File: config.mk
export PLATFORM = ihp-sg13g2
export DESIGN_NAME = pipe_stage_reg
export DESIGN_NICKNAME = d
export VERILOG_FILES = /design/src/rtl/pipe_stage_reg.sv
export SDC_FILE = /design/constraint.sdc
export NUM_CORES = 1
export LEC_CHECK = 0
export BUFFER_PORTS_ARGS = -buffer_cell sg13g2_buf_2
export CELL_PAD_IN_SITES_DETAIL_PLACEMENT = 1
export CELL_PAD_IN_SITES_GLOBAL_PLACEMENT = 2
export CORE_MARGIN = 30
export CORE_UTILIZATION = 36
export CTS_BUF_LIST = sg13g2_buf_2
export DETAILED_ROUTE_END_ITERATION = 16
export GPL_TIMING_DRIVEN = 0
export PLACE_DENSITY_LB_ADDON = 0.3
export SLEW_MARGIN = 20
export SYNTH_ARGS = -nofsm -noshare
export SYNTH_HDL_FRONTEND = slang
export SYNTH_SLANG_ARGS = --single-unit
File: constraint.sdc
create_clock -name clk -period 1.8 [get_ports clk]
set_input_delay 0.36 -clock clk [delete_from_list [all_inputs] [get_ports clk]]
set_output_delay 0.36 -clock clk [all_outputs]
set_load 0.005 [all_outputs]
File: src/rtl/pipe_stage_reg.sv
// Generic pipeline boundary register: hold, bubble, negedge shadow copy,
// forwarding-hit detection and saturating stall/flush event counters.
module pipe_stage_reg #(
  parameter int DATA_W   = 64,
  parameter int NDATA    = 3,
  parameter int CTRL_W   = 4,
  parameter int RADDR_W  = 5,
  parameter int ZERO_REG = 31,
  parameter int SHADOW   = 1,
  parameter int CNT_W    = 16
) (
  input  logic                      clk,
  input  logic                      reset,
  input  logic                      stall,
  input  logic                      flush,
  input  logic                      valid_in,
  input  logic [CTRL_W-1:0]         ctrl_in,
  input  logic                      regwrite_in,
  input  logic [RADDR_W-1:0]        rd_in,
  input  logic [NDATA*DATA_W-1:0]   data_in,
  output logic                      valid_out,
  output logic [CTRL_W-1:0]         ctrl_out,
  output logic                      regwrite_out,
  output logic [RADDR_W-1:0]        rd_out,
  output logic [NDATA*DATA_W-1:0]   data_out,
  output logic                      valid_sh,
  output logic                      regwrite_sh,
  output logic [RADDR_W-1:0]        rd_sh,
  output logic [NDATA*DATA_W-1:0]   data_sh,
  input  logic [RADDR_W-1:0]        rs_a,
  input  logic [RADDR_W-1:0]        rs_b,
  output logic                      hit_a,
  output logic                      hit_b,
  output logic [CNT_W-1:0]          stall_cnt,
  output logic [CNT_W-1:0]          flush_cnt
);

  localparam int DW = NDATA * DATA_W;
  localparam logic [RADDR_W-1:0] ZR = RADDR_W'(ZERO_REG);
  localparam logic [CNT_W-1:0] CMAX = '1;

  typedef struct packed {
    logic               valid;
    logic [CTRL_W-1:0]  ctrl;
    logic               regwrite;
    logic [RADDR_W-1:0] rd;
    logic [DW-1:0]      data;
  } st_t;

  // Shadow carries no control vector: the register file never needs it.
  typedef struct packed {
    logic               valid;
    logic               regwrite;
    logic [RADDR_W-1:0] rd;
    logic [DW-1:0]      data;
  } sh_t;

  st_t cur;
  st_t nxt;
  st_t in_bus;
  sh_t sh;
  sh_t nxt_sh;
  sh_t cur_sh;

  assign in_bus = {valid_in, ctrl_in, regwrite_in, rd_in, data_in};

  always_comb begin
    nxt = cur;
    if (flush)
      nxt = '0;
    else if (!stall)
      nxt = in_bus;
  end

  always_ff @(posedge clk or negedge reset) begin
    if (!reset)
      cur <= '0;
    else
      cur <= nxt;
  end

  assign nxt_sh = {nxt.valid, nxt.regwrite, nxt.rd, nxt.data};
  assign cur_sh = {cur.valid, cur.regwrite, cur.rd, cur.data};

  generate
    if (SHADOW != 0) begin : g_shadow
      always_ff @(negedge clk or negedge reset) begin
        if (!reset)
          sh <= '0;
        else
          sh <= nxt_sh;
      end
    end else begin : g_noshadow
      assign sh = cur_sh;
    end
  endgenerate

  always_ff @(posedge clk or negedge reset) begin
    if (!reset) begin
      stall_cnt <= '0;
      flush_cnt <= '0;
    end else begin
      if (flush && flush_cnt != CMAX)
        flush_cnt <= flush_cnt + 1'b1;
      if (stall && !flush && stall_cnt != CMAX)
        stall_cnt <= stall_cnt + 1'b1;
    end
  end

  assign valid_out    = cur.valid;
  assign ctrl_out     = cur.ctrl;
  assign regwrite_out = cur.regwrite;
  assign rd_out       = cur.rd;
  assign data_out     = cur.data;

  assign valid_sh    = sh.valid;
  assign regwrite_sh = sh.regwrite;
  assign rd_sh       = sh.rd;
  assign data_sh     = sh.data;

  assign hit_a = cur.valid & cur.regwrite
               & (cur.rd == rs_a) & (cur.rd != ZR);
  assign hit_b = cur.valid & cur.regwrite
               & (cur.rd == rs_b) & (cur.rd != ZR);

endmodule

Yosys cells after proc, flatten, opt, wreduce, memory -nomap -nowiden
Cells that the tools add are included.

Flip-flop bits (word level): 434. Latch bits: 0. RAM bits: 0. Bits in read-only memories: 0. Input bits: 217. Output and inout port bits: 436. Word-level logic and storage cells: 30. Memories kept: 0.

Add/sub/neg operators: 2. Multiply operators: 0. Div/mod/pow operators: 0. Magnitude comparators: 0. Equality and inequality tests: 6. Shift operators: 0. Muxes and demuxes: 2. Bitwise operators: 5. Reductions and logical operators: 4.

Operator list (number): 2-to-1 mux 203 bit (2); adder 16 x 1 -> 16 bit (second input constant) (2); inequality test 16 bit (second input constant) (2); == test 5 bit (2); AND 1 bit (5); inequality test 5 bit (second input constant) (1); logical AND 1 bit (3); inequality test 2 x 1 -> 1 bit (second input constant) (1); zero test 1 bit (1).

Longest topological paths before layout
Gate-level depths: netlist of the first run.

Depth after elaboration: 3. Depth in mapped cells: 6. Gate-level depth less buffers: 4.

==> load_flow_metrics.sql, run 1 <==
INSERT INTO impl_metrics (metric_group, metric, value, unit) VALUES
('yosys', 'synth.yosys.seq_area_share', '0.748', ''),
('global_route', 'grt_start_max_net_pins', '17', ''),
('power_and_ir_drop', 'power.combinational.fraction', '0.096', ''),
('routing', 'drt_pass1_iterations', '5', ''),
('critical_path', 'worst_r2r_startpoint', 'data_out[8]', ''),
('floorplan', 'die_w', '341', 'µm'),
('timing', 'grt_setup_unrepaired', 'yes', ''),
('finish', 'n_antenna_cell', '0', ''),
('critical_path', 'crit_fanout', '1', ''),
('critical_path', 'cpMaxStageDelayCell', 'dfrbpq_2', ''),
('floorplan', 'rows', '74', ''),
('placed_design', 'dpl.cell_count', '2048', ''),
('routing', 'routed_wl', '105000', 'µm'),
('finish', 'utilization', '0.546', ''),
('critical_path', 'timing.critical_path.depth', '1', ''),
('placed_design', 'detailedPlacementHpwl', '79400', 'µm'),
('power_and_ir_drop', 'p_clk_frac', '0.254', ''),
('power_and_ir_drop', 'power-per-cell-area', '500', 'nW/µm²'),
('cts', 'clk_pin_slew_worst_paths', '0.06', 'ns'),
('yosys', 'syn_avg_cell_area', '22.6', 'µm²'),
('floorplan', 'well_tap_count', '0', ''),
('critical_path', 'worst_ep_required_time', '1.44', 'ns'),
('global_route', 'track_usage', '0.114', ''),
('critical_path', 'crit_type', 'flip-flop to output port', ''),
('timing', 'worst-slew-pin-transition', '0.347', 'ns'),
('timing', 'fanout_violations', '1', ''),
('timing', 'setup_violations', '210', ''),
('job', 'drv.max_cap_violation_count', '0', ''),
('critical_path', 'setup.worst_path.end_class', 'output port', ''),
('critical_path', 'critical_path.startpoint_type', 'flip-flop', ''),
('timing', 'final.hold.worst_slack', '0.147', 'ns'),
('run_status', 'violated_checks', 'max-fanout violations, negative setup slack', ''),
('routing', 'detail_route.wl_per_cell', '39.3', 'µm'),
('placed_design', 'post_dp_cell_area', '36000', 'µm²'),
('critical_path', 'worstSetupStartpoint', 'data_sh[90]', ''),
('cts', 'cts_buf_count', '122', ''),
('floorplan', 'die_height', '341', 'µm'),
('cts', 'clock-root-buffer', 'buf_2', ''),
('yosys', 'synth-warning-count', '1', ''),
('cts', 'cts.path.max_buffers', '3', ''),
('power_and_ir_drop', 'power.switching', '4.62', 'mW'),
('cts', 'numClockSinks', '434', ''),
('finish', 'fin_nets', '2802', ''),
('min_path', 'worstHoldPathType', 'input pin to flip-flop', ''),
('yosys', 'ys_types', '28', ''),
('global_route', 'grt_antenna_before_repair', '0', ''),
('critical_path', 'critical_path.endpoint', 'data_sh[90]', ''),
('timing', 'post_route_setup_tns', '-52.71', 'ns'),
('min_path', 'whs_path_depth', '4', ''),
('global_route', 'grt-ovfl-total', '0', ''),
('run_status', 'status', 'finished with violations', ''),
('yosys', 'synthesis.instances', '1256', ''),
('timing', 'timing.max_slew.rel_slack', '0.862', ''),
('finish', 'most_used_cells_in_the_layout_excluding_fill_and_tap_cells', '839 x buf_2, 405 x dfrbpq_1, 267 x inv_1, 218 x a21oi_1, 210 x nand2_1', ''),
('yosys', 'yosys_register_bits', '434', ''),
('critical_path', 'worstPathArrival', '1.77', 'ns'),
('floorplan', 'initial_utilization', '0.362', ''),
('timing', 'finalWorstSetupSlack', '-0.330', 'ns'),
('power_and_ir_drop', 'total_leakage_power', '2290', 'nW'),
('power_and_ir_drop', 'internal_pwr_total', '16.8', 'mW'),
('routing', 'antenna_left', '0', ''),
('global_route', 'grt.busiest_layer', 'Metal2', ''),
('critical_path', 'buffers_plus_inverters_on_the_worst_setup_path', '1', ''),
('power_and_ir_drop', 'ir_worst_vdd', '0.00680', 'V'),
('timing', 'final_hold_viol_count', '0', ''),
('global_route', 'use_metal4', '0.00977', ''),
('global_route', 'number_of_global_route_vias_before_repair', '15500', ''),
('finish', 'num-fill-cells', '5088', ''),
('cts', 'number_of_h_tree_branching_levels', '4', ''),
('global_route', 'grt_pass1_wl', '144000', 'µm'),
('placed_design', 'gp_routability_congestion', '0.619', '');
-- layer usage --
| layer | vias up | wire length [µm] |
|---|---|---|
| Metal4 | 2 | 4230 |
| Metal2 | 7167 | 58000 |
| Metal3 | 305 | 42800 |
| Metal1 | 7193 | - |
| Metal5 | - | 10 |
-- worst min-delay path by stage --
stage,from,to,slack [ns]
floorplan,stall_cnt[9],stall_cnt[9],0.27
global placement,stall_cnt[9],stall_cnt[9],0.29
detailed placement,stall_cnt[9],stall_cnt[9],0.29
CTS,flush,data_out[12],0.006
global route,flush,flush_cnt[0],0.06
finish,flush,flush_cnt[0],0.15
-- registers in the layout, summed over array words and instances, names as in the netlist --
register      cells
stall_cnt        16
ctrl_out          4
regwrite_sh       1
data_sh         192
rd_sh             5
valid_sh          1
rd_out            5
valid_out         1
data_out        192
flush_cnt        16
regwrite_out      1
-- power groups by stage --
stage / combinational, mW / clock [mW] / sequential, mW
CTS: 2.04 / 5.34 / 13.9
detailed placement: 1.70 / 0.474 / 14.1
global route: 2.24 / 6.09 / 13.9
finish: 2.07 / 5.45 / 13.9
global placement: 1.58 / 0.474 / 14.3
floorplan: 0.512 / 0.474 / 14.1
-- repair_timing --
| action | CTS | global route |
|---|---|---|
| hold buffers | 206 | 1 |
| hold endpoints to repair | 203 | 1 |
| pin swaps | 1 | 3 |
| gates resized for setup | 89 | 43 |
| gates cloned | 0 | 0 |
| setup buffers | 0 | 8 |
| setup endpoints to repair | 461 | 214 |
-- cell usage after synthesis (all sizes together), types with 7 or more instances --
| master | n | area (µm²) |
|---|---|---|
| nand4 | 10 | 109 |
| nand2b | 205 | 1860 |
| xor2 | 9 | 131 |
| and2 | 7 | 63.5 |
| nand3 | 14 | 127 |
| nand2 | 210 | 1520 |
| a21oi | 218 | 1980 |
| xnor2 | 13 | 189 |
| nor3 | 8 | 94.3 |
| inv | 11 | 59.9 |
| buf | 75 | 597 |
| nor2 | 17 | 127 |
| dfrbpq | 434 | 21300 |
-- metrics by stage --
step,power [mW],worst slack [ns]
detailed placement,16.2,-1.36
global placement,16.3,-5.02
CTS,21.3,-0.359
floorplan,15.0,-0.0179
global route,22.3,-0.452
finish,21.4,-0.330
-- cells by family (layout without fill, tap and decap cells) --
group / after synthesis / after routing / synth area share
XOR/XNOR: 22 / 22 / 0.0112
AO/OA/AOI/OAI: 221 / 221 / 0.0706
flip-flops: 434 / 434 / 0.748
multiplexers: 4 / 4 / 0.00255
AND/OR/NAND/NOR: 489 / 489 / 0.145
buffers and inverters: 86 / 1506 / 0.0231
-- cell type report --
type                    count  area [µm²]  area share
inverters                  10        54.4     0.00127
plain buffers              75        1230      0.0287
flip-flops and latches    434       21300       0.497
repair buffers           1007       10900       0.255
clock buffers             147        1330      0.0311
multi-input cells         736        6540       0.153
clock inverters           267        1470      0.0343
No activity file was read; power rests on OpenSTA's default activity.
==> inputs of run 2 (changes only) <==
--- a/config.mk
+++ b/config.mk
@@ -8,9 +8,11 @@
 export BUFFER_PORTS_ARGS = -buffer_cell sg13g2_buf_2
 export CELL_PAD_IN_SITES_DETAIL_PLACEMENT = 1
 export CELL_PAD_IN_SITES_GLOBAL_PLACEMENT = 2
+export CORE_ASPECT_RATIO = 2
 export CORE_MARGIN = 30
 export CORE_UTILIZATION = 36
 export CTS_BUF_LIST = sg13g2_buf_2
+export CTS_CLUSTER_SIZE = 5
 export DETAILED_ROUTE_END_ITERATION = 16
 export GPL_TIMING_DRIVEN = 0
 export PLACE_DENSITY_LB_ADDON = 0.3
@@ -18,3 +20,4 @@
 export SYNTH_ARGS = -nofsm -noshare
 export SYNTH_HDL_FRONTEND = slang
 export SYNTH_SLANG_ARGS = --single-unit
+export TNS_END_PERCENT = 50
==> load_flow_metrics.sql, run 2 (synthesis gave the netlist of run 1 again) <==
INSERT INTO impl_metrics (metric_group, metric, value, unit) VALUES
('min_path', 'whs_path_depth', '4', ''),
('floorplan', 'initial_utilization', '0.361', ''),
('placed_design', 'port-buffer-count', '650', ''),
('placed_design', 'gp_routability_congestion', '0.640', ''),
('critical_path', 'setup.reg_to_reg.worst_slack', '0.24', 'ns'),
('critical_path', 'worst_r2r_startpoint', 'data_out[52]', ''),
('global_route', 'grt_antenna_before_repair', '1', ''),
('floorplan', 'rows', '105', ''),
('cts', 'number_of_h_tree_branching_levels', '4', ''),
('power_and_ir_drop', 'total_leakage_power', '2330', 'nW'),
('finish', 'most_used_cells_in_the_layout_excluding_fill_and_tap_cells', '823 x buf_2, 400 x dfrbpq_1, 231 x inv_1, 218 x a21oi_1, 210 x nand2_1', ''),
('routing', 'drt_pass1_iterations', '4', ''),
('cts', 'numClockSinks', '434', ''),
('finish', 'stdcell_area', '42700', 'µm²'),
('floorplan', 'die_w', '259', 'µm'),
('routing', 'antenna_left', '0', ''),
('finish', 'share_of_post_route_cells_with_drive_strength_above_1', '0.362', ''),
('routing', 'detail_route.wl_per_cell', '39.9', 'µm'),
('placed_design', 'detailedPlacementHpwl', '75800', 'µm'),
('timing', 'setup_violations', '215', ''),
('finish', 'most_common_cell_after_layout_fill_and_taps_aside', 'buf_2', ''),
('cts', 'clk_pin_slew_worst_paths', '0.10', 'ns'),
('min_path', 'worstHoldPathType', 'input pin to flip-flop', ''),
('critical_path', 'worst_ep_required_time', '1.44', 'ns'),
('floorplan', 'floorplan.die_area', '118000', 'µm²'),
('critical_path', 'cp_slowest_stage_delay', '0.22', 'ns'),
('finish', 'multi_input_area', '6530', 'µm²'),
('critical_path', 'worstReg2RegEnd', 'data_sh[52]', ''),
('job', 'drv.max_cap_violation_count', '0', ''),
('cts', 'cts.path.max_buffers', '3', ''),
('cts', 'tritoncts', 'built', ''),
('cts', 'clock-root-buffer', 'buf_2', ''),
('critical_path', 'r2r.worst_path.cells', '2', ''),
('routing', 'detailedRoute.firstIterationViolations', '646', ''),
('timing', 'timing.max_slew.rel_slack', '0.862', ''),
('finish', 'n_antenna_cell', '0', ''),
('routing', 'num_vias', '14200', ''),
('timing', 'final_hold_viol_count', '0', ''),
('timing', 'timing.final.max_slew_violations', '0', ''),
('timing', 'skew', '0.0470', 'ns'),
('critical_path', 'setup.worst_path.end_class', 'output port', ''),
('critical_path', 'worst_path_dominant_cell_family', 'flip-flops', ''),
('timing', 'fanout_violations', '1', ''),
('floorplan', 'die_height', '457', 'µm'),
('critical_path', 'cp_cell_sequence', 'buf_2', ''),
('finish', 'num-fill-cells', '5012', ''),
('floorplan', 'well_tap_count', '0', ''),
('routing', 'viasPerCell', '5.42', ''),
('floorplan', 'area_of_the_core_region', '78700', 'µm²'),
('finish', 'syn_to_final_growth', '50.2', '%'),
('routing', 'routed_wl', '105000', 'µm'),
('min_path', 'worst_hold_path.endpoint', 'flush_cnt[0]', ''),
('global_route', 'track_usage', '0.112', ''),
('power_and_ir_drop', 'ir_worst_vdd', '0.00788', 'V'),
('global_route', 'grt_pass1_wl', '143000', 'µm'),
('global_route', 'number_of_global_route_vias_before_repair', '16000', ''),
('power_and_ir_drop', 'power.total', '21.3', 'mW'),
('power_and_ir_drop', 'power-per-cell-area', '498', 'nW/µm²'),
('finish', 'utilization', '0.543', ''),
('timing', 'worst-slew-pin-transition', '0.346', 'ns'),
('placed_design', 'post_dp_cell_area', '36000', 'µm²'),
('cts', 'cts_buf_count', '109', ''),
('routing', 'remaining_drc_errors', '0', ''),
('critical_path', 'worstPathArrival', '1.83', 'ns'),
('placed_design', 'worst_slack_placed', '-1.31', 'ns'),
('cts', 'clk-insertion-delay-late', '0.57', 'ns'),
('global_route', 'grt-ovfl-total', '0', ''),
('floorplan', 'io-pin-count', '653', ''),
('min_path', 'min-delay-start', 'flush', ''),
('critical_path', 'critical_path.startpoint_type', 'flip-flop', ''),
('critical_path', 'crit_fanout', '1', ''),
('critical_path', 'cpMaxStageDelayCell', 'dfrbpq_2', ''),
('run_status', 'status', 'finished with violations', ''),
('critical_path', 'crit_type', 'flip-flop to output port', ''),
('critical_path', 'buffers_plus_inverters_on_the_worst_setup_path', '1', ''),
('run_status', 'violated_checks', 'max-fanout violations, negative setup slack', ''),
('timing', 'final.hold.worst_slack', '0.146', 'ns'),
('finish', 'sequential_standard_cell_area', '21300', 'µm²'),
('timing', 'finalWorstSetupSlack', '-0.391', 'ns'),
('timing', 'grt_setup_unrepaired', 'yes', ''),
('finish', 'fin_nets', '2777', ''),
('global_route', 'grt_start_max_net_pins', '17', '');
run 2: stage by stage:
stage,setup TNS (ns),std cells
after floorplan,-1.80,1256
after global placement,-1926.94,1906
after detailed placement,-403.51,2047
after CTS,-58.21,2619
after global routing,-76.14,2621
final,-52.21,2621
run 2: metal layers:
metal	track usage	wire, µm
Metal2	0.224	45000
Metal3	0.223	58500
Metal4	0.0000362	914
Metal5	0.000827	330
run 2: worst register-to-register path, stage delays in order, from the launching register on:
cell and delay [ns]:
dfrbpq_1 0.24, nand2_1 0.13, a21oi_1 0.14
run 2: final cells by class:
class	instances	area share
clock inverter	223	0.0285
multi-input combinational	736	0.153
buffer	75	0.0289
sequential	434	0.499
inverter	10	0.00127
clock buffer	148	0.0314
timing repair buffer	995	0.258
run 2: what timing repair did:
item                       CTS  global route
setup endpoints to repair  527           220
hold endpoints to repair   202             4
hold buffers               203             2
gates resized for setup     93            60
setup buffers                0             0
pin swaps                    0             1
run 2: power by group:
| group | internal (mW) | switching (mW) |
|---|---|---|
| Sequential | 13.7 | 0.239 |
| Clock | 1.98 | 3.28 |
| Combinational | 1.07 | 0.996 |
run 2: worst max-delay path by stage:
stage / from / end / slack [ns] / cells after the start
after floorplan: stall / data_sh[162] / -0.02 / 6
after global placement: reset / data_sh[77] / -5.02 / 1
after detailed placement: stall / data_sh[46] / -1.31 / 9
after CTS: data_sh[69] / data_sh[69] / -0.34 / 1
after global routing: data_sh[45] / data_sh[45] / -0.48 / 1
final: data_sh[45] / data_sh[45] / -0.39 / 1
